`config.mk`:
```
export PLATFORM = asap7
export DESIGN_NAME = imem_loader
export DESIGN_NICKNAME = d
export VERILOG_FILES = /design/src/rtl/rv_pkg.sv /design/src/rtl/word_assembler.sv /design/src/rtl/imem_loader.sv
export SDC_FILE = /design/constraint.sdc
export NUM_CORES = 1
export LEC_CHECK = 0
export BUFFER_PORTS_ARGS = -buffer_cell BUFx2_ASAP7_75t_R
export CORE_MARGIN = 3
export CORE_UTILIZATION = 25
export CORNER = TC
export CTS_CLUSTER_DIAMETER = 8
export CTS_CLUSTER_SIZE = 30
export DETAILED_ROUTE_END_ITERATION = 8
export SKIP_LAST_GASP = 1
export SLEW_MARGIN = 20
export SYNTH_ARGS = -nofsm -noshare
export SYNTH_HDL_FRONTEND = slang
export SYNTH_HIERARCHICAL = 1
export SYNTH_MINIMUM_KEEP_SIZE = 0
export SYNTH_SLANG_ARGS = --single-unit
```
`constraint.sdc`:
```
# times in ps, capacitances in fF
create_clock -name clk -period 900 [get_ports clk]
set_input_delay 135 -clock clk [delete_from_list [all_inputs] [get_ports clk]]
set_output_delay 135 -clock clk [all_outputs]
set_load 1 [all_outputs]
```
`src/rtl/rv_pkg.sv`:
```
// Shared definitions for the instruction-memory loader.
//   state_e    : loader FSM states
//   IMEM_WORDS : default instruction-memory depth in 32-bit words
//   XLEN       : instruction width in bits
package rv_pkg;

  localparam int unsigned IMEM_WORDS = 64;
  localparam int unsigned XLEN       = 32;

  typedef enum logic [2:0] {
    StIdle,
    StLenLo,
    StLenHi,
    StData,
    StCsum,
    StDone,
    StErr
  } state_e;

endpackage

```
`src/rtl/word_assembler.sv`:
```
// Packs a little-endian byte stream into 32-bit words.
//   clk        : system clock
//   reset_n    : asynchronous active-low reset
//   clear      : synchronous clear of the byte counter and partial word
//   byte_valid : byte_in is consumed this cycle
//   byte_in    : incoming byte
//   word       : {byte_in, b2, b1, b0}; meaningful when word_done is high
//   word_done  : the current byte completes a word
module word_assembler
  import rv_pkg::*;
(
  input  logic            clk,
  input  logic            reset_n,
  input  logic            clear,
  input  logic            byte_valid,
  input  logic [7:0]      byte_in,
  output logic [XLEN-1:0] word,
  output logic            word_done
);

  logic [1:0]  byte_cnt;
  // Bytes enter at the top, so after three bytes this holds {b2, b1, b0}.
  logic [23:0] low_bytes;

  always_ff @(posedge clk or negedge reset_n) begin
    if (!reset_n) begin
      byte_cnt  <= 2'd0;
      low_bytes <= 24'd0;
    end else if (clear) begin
      byte_cnt  <= 2'd0;
      low_bytes <= 24'd0;
    end else if (byte_valid) begin
      byte_cnt  <= byte_cnt + 2'd1;
      low_bytes <= {byte_in, low_bytes[23:8]};
    end
  end

  // The fourth byte is used straight from the input so the word is ready
  // on the same edge that accepts it.
  assign word      = {byte_in, low_bytes};
  assign word_done = byte_valid && (byte_cnt == 2'd3);

endmodule

```
`src/rtl/imem_loader.sv`:
```
// Streams a program image into the instruction memory and keeps the core in
// reset until a complete, checksum-clean image is in place.
// Image format: len[7:0], len[15:8], len little-endian 32-bit words, XOR
// checksum of all preceding bytes.
//   clk        : system clock
//   reset_n    : asynchronous active-low reset
//   start      : one-cycle pulse that begins (or restarts) a load
//   rx_data    : stream byte
//   rx_valid   : rx_data is valid
//   rx_ready   : loader accepts a byte this cycle
//   imem_we    : instruction-memory write strobe (one cycle per word)
//   imem_waddr : word address being written
//   imem_wdata : instruction word being written
//   core_reset : active-high reset to the core
//   busy       : a load is in progress
//   done       : image loaded and verified
//   error      : load failed; held until the next start
// ADDR_W must satisfy 2**ADDR_W >= MEM_WORDS.
module imem_loader
  import rv_pkg::*;
#(
  parameter int unsigned MEM_WORDS = IMEM_WORDS,
  parameter int unsigned ADDR_W    = 6
) (
  input  logic              clk,
  input  logic              reset_n,
  input  logic              start,
  input  logic [7:0]        rx_data,
  input  logic              rx_valid,
  output logic              rx_ready,
  output logic              imem_we,
  output logic [ADDR_W-1:0] imem_waddr,
  output logic [XLEN-1:0]   imem_wdata,
  output logic              core_reset,
  output logic              busy,
  output logic              done,
  output logic              error
);

  // One extra bit so the index can reach len == MEM_WORDS.
  localparam int unsigned IdxW        = ADDR_W + 1;
  localparam logic [15:0] MemWordsLen = 16'(MEM_WORDS);

  state_e            state;
  logic [15:0]       len;
  logic [7:0]        csum;
  logic [IdxW-1:0]   word_idx;
  logic [IdxW-1:0]   word_idx_nxt;
  logic [15:0]       new_len;
  logic              loading;
  logic              accept;
  logic              restart;
  logic              data_byte;
  logic              word_done;
  logic [XLEN-1:0]   word;

  always_comb begin
    loading = 1'b0;
    unique case (state)
      StLenLo, StLenHi, StData, StCsum: loading = 1'b1;
      default:                          loading = 1'b0;
    endcase
  end

  // The byte-accepting states are exactly the busy states.
  assign rx_ready     = loading;
  assign busy         = loading;
  assign accept       = rx_valid && rx_ready;
  assign restart      = start && !loading;
  assign data_byte    = accept && (state == StData);
  assign new_len      = {rx_data, len[7:0]};
  assign word_idx_nxt = word_idx + IdxW'(1);

  word_assembler u_word_assembler (
    .clk        (clk),
    .reset_n    (reset_n),
    .clear      (restart),
    .byte_valid (data_byte),
    .byte_in    (rx_data),
    .word       (word),
    .word_done  (word_done)
  );

  always_ff @(posedge clk or negedge reset_n) begin
    if (!reset_n) begin
      state      <= StIdle;
      len        <= 16'd0;
      csum       <= 8'd0;
      word_idx   <= '0;
      imem_we    <= 1'b0;
      imem_waddr <= '0;
      imem_wdata <= '0;
      core_reset <= 1'b1;
      done       <= 1'b0;
      error      <= 1'b0;
    end else begin
      imem_we <= 1'b0;
      if (restart) begin
        state      <= StLenLo;
        len        <= 16'd0;
        csum       <= 8'd0;
        word_idx   <= '0;
        core_reset <= 1'b1;
        done       <= 1'b0;
        error      <= 1'b0;
      end else begin
        unique case (state)
          StIdle: ;
          StLenLo: begin
            if (accept) begin
              len[7:0] <= rx_data;
              csum     <= csum ^ rx_data;
              state    <= StLenHi;
            end
          end
          StLenHi: begin
            if (accept) begin
              len[15:8] <= rx_data;
              csum      <= csum ^ rx_data;
              if (new_len == 16'd0) begin
                state <= StCsum;
              end else if (new_len > MemWordsLen) begin
                state <= StErr;
              end else begin
                state <= StData;
              end
            end
          end
          StData: begin
            if (accept) begin
              csum <= csum ^ rx_data;
              if (word_done) begin
                imem_we    <= 1'b1;
                imem_waddr <= word_idx[ADDR_W-1:0];
                imem_wdata <= word;
                word_idx   <= word_idx_nxt;
                if (16'(word_idx_nxt) == len) begin
                  state <= StCsum;
                end
              end
            end
          end
          StCsum: begin
            if (accept) begin
              state <= (rx_data == csum) ? StDone : StErr;
            end
          end
          // Status flags follow the state by one cycle.
          StDone: begin
            done       <= 1'b1;
            core_reset <= 1'b0;
          end
          StErr: begin
            error      <= 1'b1;
            core_reset <= 1'b1;
          end
          default: state <= StIdle;
        endcase
      end
    end
  end

endmodule

```
# --- Yosys cells after proc, flatten, opt, wreduce, memory -nomap -nowiden ---
# Index checks and enable logic that the tools add are counted.
op_classes:
  addsub: 2
  order_cmp: 1
  eq_ne: 16
  mux: 37
  n_bitwise: 2
  n_reduce_logical: 26
op_table:
  columns: ["operator", "count"]
  rows:
  - ["24-bit 2-to-1 mux", 2]
  - ["8-bit 2-to-1 mux", 6]
  - ["7-bit 2-to-1 mux", 4]
  - ["3-bit 2-to-1 mux", 9]
  - ["2-bit nonzero test", 9]
  - ["7-bit by 16-bit == test with 1-bit output", 1]
  - ["16-bit by 7-bit greater-than comparator with 1-bit output (second input constant)", 1]
  - ["16-bit zero test", 1]
  - ["16-bit 2-to-1 mux", 1]
  - ["3-bit one-hot mux with 5 select lines", 1]
  - ["3-bit != test (second input constant)", 4]
  - ["1-bit 2-to-1 mux", 10]
  - ["3-bit == test (second input constant)", 3]
  - ["8-bit == test", 1]
  - ["8-bit XOR", 1]
  - ["7-bit by 1-bit adder with 7-bit output (second input constant)", 1]
  - ["7-bit AND reduction", 1]
  - ["3-bit by 2-bit == test with 1-bit output (second input constant)", 2]
  - ["2-bit 2-to-1 mux", 3]
  - ["3-bit by 2-bit != test with 1-bit output (second input constant)", 2]
  - ["2-bit AND reduction", 3]
  - ["3-bit OR reduction", 2]
  - ["1-bit logical AND", 4]
  - ["4-bit AND reduction", 1]
  - ["11 further kinds", 11]
word_totals:
  ff_bits: 102
  in_bits: 12
  out_inout_bits: 44
  wordCells: 97

# --- Longest topological paths before layout ---
# Gate-level depths: netlist of run 1.
logic_depth:
  depth_word: 10
  depth_mapped: 13
  depth_no_buf: 9

# --- By module ---
# Netlist of run 1, hierarchy kept.
modules_own_cells:
  columns: ["mod", "instances", "cells_each", "area_per_inst_um2", "seq_area_each_um2"]
  rows:
  - ["imem_loader", 1, 420, 59.676, 28.810]
  - ["word_assembler", 1, 121, 18.619, 9.856]

# --- Worst setup path after synthesis of run 1 ---
# Ideal clock, no wire load.
synth_timing:
  path_type: "input -> register"
  from: "input port rx_valid"
  to: "register state[1]"
  setup_time_ps: 8.6
  arrival_time_ps: 442.4
  t_required_ps: 891.4
  setup_slack_ps: 449.0
  cell_stages: 11
  n_path_buf: 3
  path_cell_list: "AND4x1 > BUFx2 > BUFx2 > BUFx12f > INVx11 > NOR3x2 > INVx1 > AO32x1 > OR5x1 > AO21x1 > AO221x2"
synth_between:
  elab_chain_cells: 5
  elab_cells_between_ends: 9
  cone_classes: "eq/ne: 5; reduce/logical: 4"
synth_lines:
  columns: ["element", "line_no", "rtl"]
  rows:
  - ["start, declared", "imem_loader.sv:29", "input logic rx_valid,"]
  - ["1-bit logical AND", "imem_loader.sv:68", "assign accept = rx_valid && rx_ready;"]
  - ["1-bit logical AND", "imem_loader.sv:70", "assign data_byte = accept && (state == StData);"]
  - ["via data_byte", "imem_loader.sv:53", "logic data_byte;"]
  - ["1-bit logical AND", "word_assembler.sv:41", "assign word_done = byte_valid && (byte_cnt == 2'd3);"]
  - ["via word_done", "imem_loader.sv:54", "logic word_done;"]
  - ["3-bit by 2-bit != test with 1-bit output (no source line)", null, null]
  - ["7-bit AND reduction (no source line)", null, null]
  - ["end signal, assigned", "imem_loader.sv:86", "state <= StIdle;"]
  - ["end signal, assigned", "imem_loader.sv:99", "state <= StLenLo;"]
  - ["end signal, assigned", "imem_loader.sv:113", "state <= StLenHi;"]
  - ["end, declared", "imem_loader.sv:44", "state_e state;"]
# The timed path passes the listed nets, and every way through them passes these cells.
# A chain may end at the register's enable or synchronous reset.

# --- Worst setup path in the final report of run 1 ---
layout_timing:
  from: "register state[1]"
  to: "register word_idx[4]"
layout_between:
  elab_chain_cells: 8
  elab_cells_between_ends: 16
  cone_classes: "eq/ne: 4; mux: 2; reduce/logical: 10"
layout_lines:
  columns: ["element", "line_no", "rtl"]
  rows:
  - ["3-bit by 2-bit == test with 1-bit output, or another cell as far along", "imem_loader.sv:59, imem_loader.sv:70, imem_loader.sv:107", null]
  - ["4-bit OR reduction", "imem_loader.sv:59", "unique case (state)"]
  - ["1-bit 2-to-1 mux", "imem_loader.sv:59", null]
  - ["1-bit logical AND", "imem_loader.sv:68", null]
  - ["1-bit logical AND", "imem_loader.sv:70", null]
  - ["1-bit logical AND", "word_assembler.sv:41", null]
  - ["2-bit nonzero test (no source line)", null, null]
  - ["3-bit AND reduction (no source line)", null, null]
  - ["end signal, assigned", "imem_loader.sv:136", "word_idx <= word_idx_nxt;"]
  - ["end, declared", "imem_loader.sv:47", "logic [IdxW-1:0] word_idx;"]
# Parallel ways exist; a longest one is shown, timed or not.

==> results of run 1 <==
==> layout make-up <==
class / count / share of cell area (%)
clock buffer: 9 / 1.03
clock inverter: 7 / 1.42
inverter: 95 / 4.81
multi-input combinational: 298 / 34.8
sequential: 102 / 43.2
tap: 128 / 4.17
tie: 102 / 4.99
timing repair buffer: 60 / 5.51
==> layer usage <==
metal / track usage, % / wire length, um / up-vias
M1: - / - / 1930
M2: 8.41 / 671 / 2904
M3: 6.30 / 749 / 261
M4: 1.57 / 164 / 39
M5: 1.20 / 70 / 0
M6: 0 / 0 / 0
M7: 0 / 0 / -
==> cell usage in the layout (no fill, tap or decap), drive strengths merged, types with 3 or more instances in the layout <==
cell	instances
DFFASRHQN	102
TIEHI	102
INV	100
BUF	69
AO21	53
NAND2	47
AND3	47
OA211	34
OA21	19
AO22	10
XOR2	10
NOR2	9
AOI21	9
XNOR2	8
AND2	7
AND4	7
OR3	6
AO32	5
OR5	4
OAI21	4
OR2	3
NOR3	3
==> stage by stage <==
step	hold WS, ps	instances	area (um2)	total power, uW
after global routing	56.9	801	89.4	463
after detailed placement	57.0	783	86.6	369
final	54.9	801	89.4	444
after floorplan	55.0	641	82.7	350
after global placement	57.0	783	86.6	367
after CTS	55.8	799	88.8	446
==> logic make-up after synthesis <==
family	count (synthesis)	share of synthesized area [%]
AOI/OAI and AO/OA	142	19.6
buffers and inverters	139	10.7
and+or+nand+nor	138	16.5
DFF	102	49.4
xor gates and xnor gates	18	3.72
other	2	0.112
==> power groups by stage <==
stage / clock [uW] / combinational (uW) / sequential, uW
global placement: 0 / 186 / 181
CTS: 79.9 / 188 / 178
floorplan: 0 / 182 / 168
finish: 78.7 / 187 / 178
detailed placement: 0 / 187 / 182
global route: 83.8 / 198 / 181
==> sequential cells by signal (all words and copies together) (netlist names) <==
| register | cells |
|---|---|
| core_reset | 1 |
| csum | 8 |
| done | 1 |
| error | 1 |
| imem_waddr | 6 |
| imem_wdata | 32 |
| imem_we | 1 |
| len | 16 |
| state | 3 |
| u_word_assembler/byte_cnt | 2 |
| u_word_assembler/low_bytes | 24 |
| word_idx | 7 |
==> worst paths after layout <==
kind | from | end | slack [ps] | depth (start not counted)
max in group asynchronous | reset_n | state[0] | 697 | 4
max reg2reg | state[1] | word_idx[4] | 363 | 8
min reg2reg | done | done | 55 | 1
min in group asynchronous | reset_n | imem_waddr[1] | 73 | 1
max | state[1] | word_idx[4] | 363 | 8
min | done | done | 55 | 1
==> flow_summary_export.csv, run 1 <==
group,metric,value,unit
run_status,outcome,"completed",
grt,grt_usage,3.56,%
grt,grt_pass1_vias,4570,
grt,grt_max_degree,72,
synth,synth_top_area_share,49.4,%
clock_network,tritoncts,"built",
routing,first_pass_iters,4,
worst_setup_path,endpoint_kind,"register",
synth,synth_most_common_cell,"DFFASRHQNx1",
worst_setup_path,path_buf_inv,3,
synth,synthTopCellsByArea,"DFFASRHQNx1, AO21x1, AND3x1, INVx1, NAND2x1",
power,p_per_area,4960,nW/um2
final_layout,syn_to_final_growth,14.2,%
sta,worstMarginPinSlew,202,ps
routing,drc,0,
worst_setup_path,crit_top_cell,"BUFx3",
worst_setup_path,worstSetupStartpointType,"register",
power,clockPowerShare,17.7,%
routing,vias,5134,
clock_network,clk_latency,70,ps
floorplanning,start_util,25.7,%
worst_setup_path,path_max_fanout,71,
synth,dominantRegCellSynth,"DFFASRHQNx1",
routing,routed_wl,1.66,mm
synth,yosysSeqAreaShare,49.4,%
clock_network,cts_setup_buffers,0,
power,seqPwrFrac,40.0,%
sta,clock.fmax,1860,MHz
sta,setup_slack,363,ps
placed_design,post-place-ws,374,ps
final_layout,diodes,0,
worst_setup_path,cp_slowest_cell,"DFFASRHQNx1",
placed_design,dp_hpwl,1.21,mm
synth,syn-cell-area,78.3,um2
clock_network,cts_sinks,102,
worst_setup_path,path_cells,"INVx1 > AND4x1 > BUFx3 > NAND2x1 > BUFx3 > AND2x2 > AO21x1 > AO32x1",
synth,synth_top_area_cell,"DFFASRHQNx1",
clock_network,postCtsHoldBufs,0,
final_layout,register_area,38.7,um2
clock_network,cts.clk_slew.worst_paths,34,ps
worst_setup_path,critical_path_arrival,600,ps
clock_network,numCtsBuffers,9,
sta,period_share,59.6,%
worst_setup_path,path_class,"register to register",
clock_network,clockBufferDepth,2,
synth,synth_area_per_cell,0.145,um2
grt,grt_pass1_wl,2.56,mm
synth,ys_warn_count,33,
routing,via_per_inst,6.41,
power,p_int,264,uW
min_path,worst_hold_path_type,"register to register",
routing,antenna_left,0,
sta,rsz0062_at_grt,"no",
floorplanning,die-area,562,um2
floorplanning,fp.dieH,23.7,um
sta,post-route-min-period,537,ps
floorplanning,die_w,23.7,um
floorplanning,io_pins,56,
grt,gr-total-overflow,0,
final_layout,finalCoreUtilization,29.3,%
worst_setup_path,worstPathRequired,963,ps
sta,finalHoldViolations,0,
sta,finalClockSkew,5.69,ps
power,p_sw_share,40.6,%
floorplanning,num_rows,64,
sta,slew-limit-headroom,36.7,%
synth,ys_seq_elements,102,
final_layout,nNetsFinal,680,
power,leakage,0.0599,uW
synth,ys_types,40,
routing,post_drt_wl_per_cell,2.07,um
synth,synthTopCellsByCount,"DFFASRHQNx1, INVx1, AO21x1",
run,maxCapViolations,0,
synth,syn-instance-count,541,
sta,setup_viol,0,
final_layout,multi_input_area,31.2,um2
floorplanning,core,305,um2
placed_design,routabilityCongestion,0.531,
synth,synthArstFlopShare,100,%
placed_design,io_buffers,55,
final_layout,n_fill_cell,1420,
final_layout,layout-drive-gt1-share,23.9,%
power,pwr-share-comb,42.2,%
sta,timing.final.max_slew_violations,0,
clock_network,post_cts_resized,0,
worst_setup_path,cpPeakStageDelay,100,ps
routing,drt_iter0_markers,178,
clock_network,cts_max_level,3,
power,ir_drop,0.00109,V
worst_setup_path,crit_family,"buffers and inverters",
power,power.switching,180,uW
sta,fin_setup_tns,0,ps
clock_network,clockRootBuffer,"BUFx4",
No activity file was read; power rests on OpenSTA's default activity.
==> run 2: changes to the inputs <==
Clock period 900 ps to 440 ps, I/O delays scaled along.
==> flow_summary_export.csv, run 2 (same netlist as run 1, synthesis figures left out) <==
group,metric,value,unit
routing,drt_iter0_markers,164,
clock_network,cts_max_level,3,
floorplanning,die_w,23.7,um
floorplanning,start_util,25.7,%
worst_setup_path,worstSetupStartpointType,"register",
sta,slew-limit-headroom,39.9,%
grt,grt_max_degree,72,
final_layout,layout_common_cells,"DFFASRHQNx1, TIEHIx1, INVx1",
final_layout,layout-drive-gt1-share,24.5,%
sta,setup_viol,0,
floorplanning,fp.dieH,23.7,um
sta,timing.final.max_slew_violations,0,
worst_setup_path,reg2reg_to,"word_idx[4]",
routing,post_drt_wl_per_cell,2.05,um
routing,via_per_inst,6.39,
placed_design,dp_hpwl,1.20,mm
routing,vias,5144,
final_layout,n_fill_cell,1426,
floorplanning,die-area,562,um2
routing,antenna_left,0,
sta,rsz0062_at_grt,"no",
final_layout,diodes,0,
sta,post-route-min-period,424,ps
min_path,worst_hold_path_type,"input pin to asynchronous set/reset pin",
worst_setup_path,critical_path_arrival,488,ps
worst_setup_path,critPathLaunch,"state[0]",
floorplanning,io_pins,56,
sta,finalHoldViolations,0,
power,leakage,0.0602,uW
worst_setup_path,path_max_fanout,71,
worst_setup_path,r2r_start,"state[0]",
sta,worstMarginPinSlew,192,ps
clock_network,tritoncts,"built",
worst_setup_path,reg2reg_depth,8,
clock_network,clk_latency,70,ps
worst_setup_path,regToRegSetupSlack,16,ps
routing,routed_wl,1.65,mm
run,maxCapViolations,0,
power,power,913,uW
run_status,outcome,"completed",
worst_setup_path,path_cells,"INVx1 > AND4x1 > BUFx6f > NAND2x1 > BUFx6f > AND2x2 > AO21x1 > AO32x1",
final_layout,nNetsFinal,684,
grt,gr-total-overflow,0,
routing,first_pass_iters,4,
floorplanning,core,305,um2
sta,period_share,96.3,%
routing,drc,0,
grt,grt_pass1_wl,2.54,mm
grt,grt_usage,3.54,%
power,p_per_area,10200,nW/um2
worst_setup_path,endpoint_kind,"register",
sta,fin_setup_tns,0,ps
power,ir_drop,0.00283,V
worst_setup_path,path_class,"register to register",
worst_setup_path,cp_slowest_cell,"AND4x1",
clock_network,cts_setup_buffers,0,
floorplanning,num_rows,64,
clock_network,postCtsHoldBufs,0,
worst_setup_path,cpPeakStageDelay,69,ps
clock_network,clockBufferDepth,2,
final_layout,top_register,"imem_wdata",
clock_network,post_cts_resized,0,
clock_network,cts_sinks,102,
clock_network,clockRootBuffer,"BUFx4",
clock_network,cts.clk_slew.worst_paths,34,ps
grt,grt_pass1_vias,4445,
clock_network,numCtsBuffers,9,
placed_design,routabilityCongestion,0.530,
final_layout,top_regs,"imem_wdata: 32 flops, u_word_assembler/low_bytes: 24 flops, len: 16 flops",
final_layout,syn_to_final_growth,14.6,%
placed_design,io_buffers,55,
sta,finalClockSkew,5.87,ps
worst_setup_path,crit_top_cell,"BUFx6f",
worst_setup_path,worstPathRequired,504,ps
sta,clock.fmax,2360,MHz
final_layout,largest_reg_flops,32,
[run 2: changes by cell type in the layout (fill, tap and decap cells not counted), moves of 2 or more]
cell | before | now
BUFx3 | 4 | 7
BUFx6f | 0 | 3
BUFx16f | 2 | 0
CKINVDCx6p67 | 0 | 2
INVx5 | 0 | 2
[run 2: cell type report]
cell class	count	area [um2]	area share [%]
Clock inverter	7	1.49	1.66
Sequential cell	102	38.7	43.1
Multi-Input combinational cell	298	31.2	34.7
Tap cell	128	3.73	4.16
Inverter	95	4.32	4.81
Timing Repair Buffer	64	4.99	5.56
Tie cell	102	4.46	4.97
Clock buffer	9	0.919	1.02
[run 2: how the worst max path moves through the flow]
stage | end | slack [ps] | cells past startpoint
floorplan | state[1] | 4 | 13
global placement | word_idx[4] | 39 | 10
detailed placement | word_idx[4] | 37 | 10
CTS | word_idx[4] | 30 | 10
global route | word_idx[4] | 9 | 8
finish | word_idx[4] | 16 | 8
[run 2: worst max-delay path: cells and delay by family, from the launching register on]
family,cells,cell delay (ps)
flops,1,66
simple gates,3,134
compound gates,2,52
buf+inv,3,117
[run 2: report_power, final]
group | internal [uW] | total (uW) | switching, uW
clock | 50.7 | 161 | 111
combinational | 201 | 404 | 203
sequential | 291 | 347 | 55.8
total | 543 | 913 | 370
[run 2: routing by layer]
| layer | GRT usage [%] | wire [um] | up-vias | share of wire [%] |
|---|---|---|---|---|
| M5 | 1.07 | 54 | 0 | 3.3 |
| M2 | 8.45 | 714 | 2938 | 43 |
| M6 | 0 | 0 | 0 | 0 |
| M4 | 1.70 | 143 | 45 | 8.6 |
| M1 | - | - | 1939 | - |
| M3 | 6.17 | 741 | 222 | 45 |
| M7 | 0 | 0 | - | 0 |
[run 2: through the flow]
stage | cells | hold slack, ps | cell area [um2] | util (%) | setup slack [ps]
5_1_grt | 805 | 10.0 | 89.7 | 29.4 | 9.47
4_1_cts | 805 | 17.9 | 89.7 | 29.4 | 30.3
2_1_floorplan | 641 | 39.3 | 82.7 | - | 4.31
3_3_place_gp | 789 | 56.6 | 87.3 | 28.6 | 38.7
3_5_place_dp | 789 | 56.5 | 87.3 | 28.6 | 36.8
6_report | 805 | 10.9 | 89.7 | 29.4 | 16.5
==> run 3: changes to the inputs <==
Settings changed: REMOVE_ABC_BUFFERS set to 1.
==> flow_summary_export.csv, run 3 (same netlist as run 1, synthesis figures left out) <==
group,metric,value,unit
run_status,outcome,"completed",
placed_design,routabilityCongestion,0.537,
placed_design,dp_hpwl,1.19,mm
floorplanning,fp.dieH,23.7,um
grt,grt_max_degree,71,
grt,grt_pass1_wl,2.55,mm
final_layout,register_area,38.7,um2
sta,slew-limit-headroom,32.5,%
clock_network,numCtsBuffers,9,
min_path,worst_hold_path_type,"input pin to asynchronous set/reset pin",
routing,wl_m4,184,um
final_layout,top_register,"imem_wdata",
routing,drt_iter0_markers,173,
clock_network,cts_sinks,102,
clock_network,post_cts_resized,0,
clock_network,clk_latency,67,ps
clock_network,cts.clk_slew.worst_paths,32,ps
floorplanning,die_w,23.7,um
worst_setup_path,regToRegSetupSlack,58,ps
clock_network,postCtsHoldBufs,0,
worst_setup_path,path_class,"register to register",
final_layout,n_fill_cell,1427,
sta,hold_ws,14.3,ps
worst_setup_path,endpoint_kind,"register",
clock_network,tritoncts,"built",
final_layout,fin_cells,806,
final_layout,layout-drive-gt1-share,24.5,%
clock_network,cts_setup_buffers,0,
routing,wl_m2,708,um
run,maxCapViolations,0,
sta,finalHoldViolations,0,
final_layout,layout_common_cells,"DFFASRHQNx1, TIEHIx1, INVx1",
clock_network,cts_max_level,3,
final_layout,diodes,0,
worst_setup_path,reg2reg_to,"word_idx[5]",
clock_network,clockRootBuffer,"BUFx4",
sta,setup_viol,0,
sta,post-route-min-period,382,ps
placed_design,place_inst,790,
sta,timing.final.max_slew_violations,0,
placed_design,placed_area,87.3,um2
routing,drc,0,
worst_setup_path,path_max_fanout,18,
final_layout,multi_input_area,31.2,um2
worst_setup_path,worstSetupStartpointType,"register",
grt,gr-total-overflow,0,
worst_setup_path,worstPathRequired,488,ps
worst_setup_path,critical_path_arrival,430,ps
sta,finalClockSkew,5.49,ps
routing,routed_wl,1.67,mm
routing,post_drt_wl_per_cell,2.07,um
floorplanning,io_pins,56,
clock_network,clockBufferDepth,2,
sta,fin_setup_tns,0,ps
grt,grt_pass1_vias,4513,
routing,antenna_left,0,
floorplanning,die-area,562,um2
final_layout,top_regs,"imem_wdata: 32 flops, u_word_assembler/low_bytes: 24 flops, len: 16 flops",
worst_setup_path,r2r_start,"state[0]",
worst_setup_path,reg2reg_depth,8,
routing,wl_m3,743,um
placed_design,io_buffers,55,
power,p_per_area,10100,nW/um2
sta,period_share,86.9,%
final_layout,finalInstanceArea,89.4,um2
floorplanning,num_rows,64,
routing,first_pass_iters,4,
sta,clock.fmax,2620,MHz
final_layout,nNetsFinal,685,
power,leakage,0.0598,uW
sta,rsz0062_at_grt,"no",
sta,worstMarginPinSlew,216,ps
routing,vias,5195,
final_layout,syn_to_final_growth,14.2,%
routing,via_per_inst,6.45,
grt,grt_usage,3.56,%
power,ir_drop,0.00293,V
final_layout,largest_reg_flops,32,
floorplanning,start_util,25.7,%
floorplanning,core,305,um2
[run 3: changes by cell type in the layout (fill, tap and decap cells not counted), sizes merged]
cell     delta
BUF         +3
CKINVDC     -1
INV         -1
[run 3: critical path, stage by stage (launching register included)]
cell and delay (ps):
DFFASRHQNx1 65, INVx1 31, AND4x1 71, INVx11 23, NOR3x2 20, NAND2x1 31
INVx1 63, AO21x1 29, AO32x1 26
[run 3: layout make-up]
type / count / area share, %
inverter: 95 / 4.81
tie: 102 / 4.99
sequential: 102 / 43.2
multi-input combinational: 298 / 34.9
tap: 128 / 4.17
clock buffer: 11 / 1.30
clock inverter: 5 / 1.03
timing repair buffer: 65 / 5.61
[run 3: report_power, final]
group	leakage, uW	total (uW)	switching, uW	internal (uW)
logic	0.0424	406	203	203
registers	0.0154	348	56.6	292
clock network	0.00198	152	98.1	54.2
[run 3: metal layers]
metal	track usage, %	share of wire, %
M3	6.43	45
M5	0.818	1.7
M2	8.37	43
M4	1.79	11
M6	0	0
M7	0	0
[run 3: worst max path at each step]
stage | start | end | cells past startpoint
2_1_floorplan | state[1] | word_idx[4] | 8
3_3_place_gp | state[0] | word_idx[1] | 6
3_5_place_dp | state[0] | word_idx[4] | 8
4_1_cts | state[0] | word_idx[1] | 6
5_1_grt | state[0] | word_idx[5] | 8
6_report | state[0] | word_idx[5] | 8
[run 3: stage by stage]
step / power [uW] / setup WS, ps / utilization [%]
finish: 906 / 57.7 / 29.3
global placement: 759 / 69.4 / 28.6
floorplan: 689 / -362 / -
detailed placement: 762 / 65.8 / 28.6
global route: 946 / 46.7 / 29.3
CTS: 911 / 57.4 / 29.3
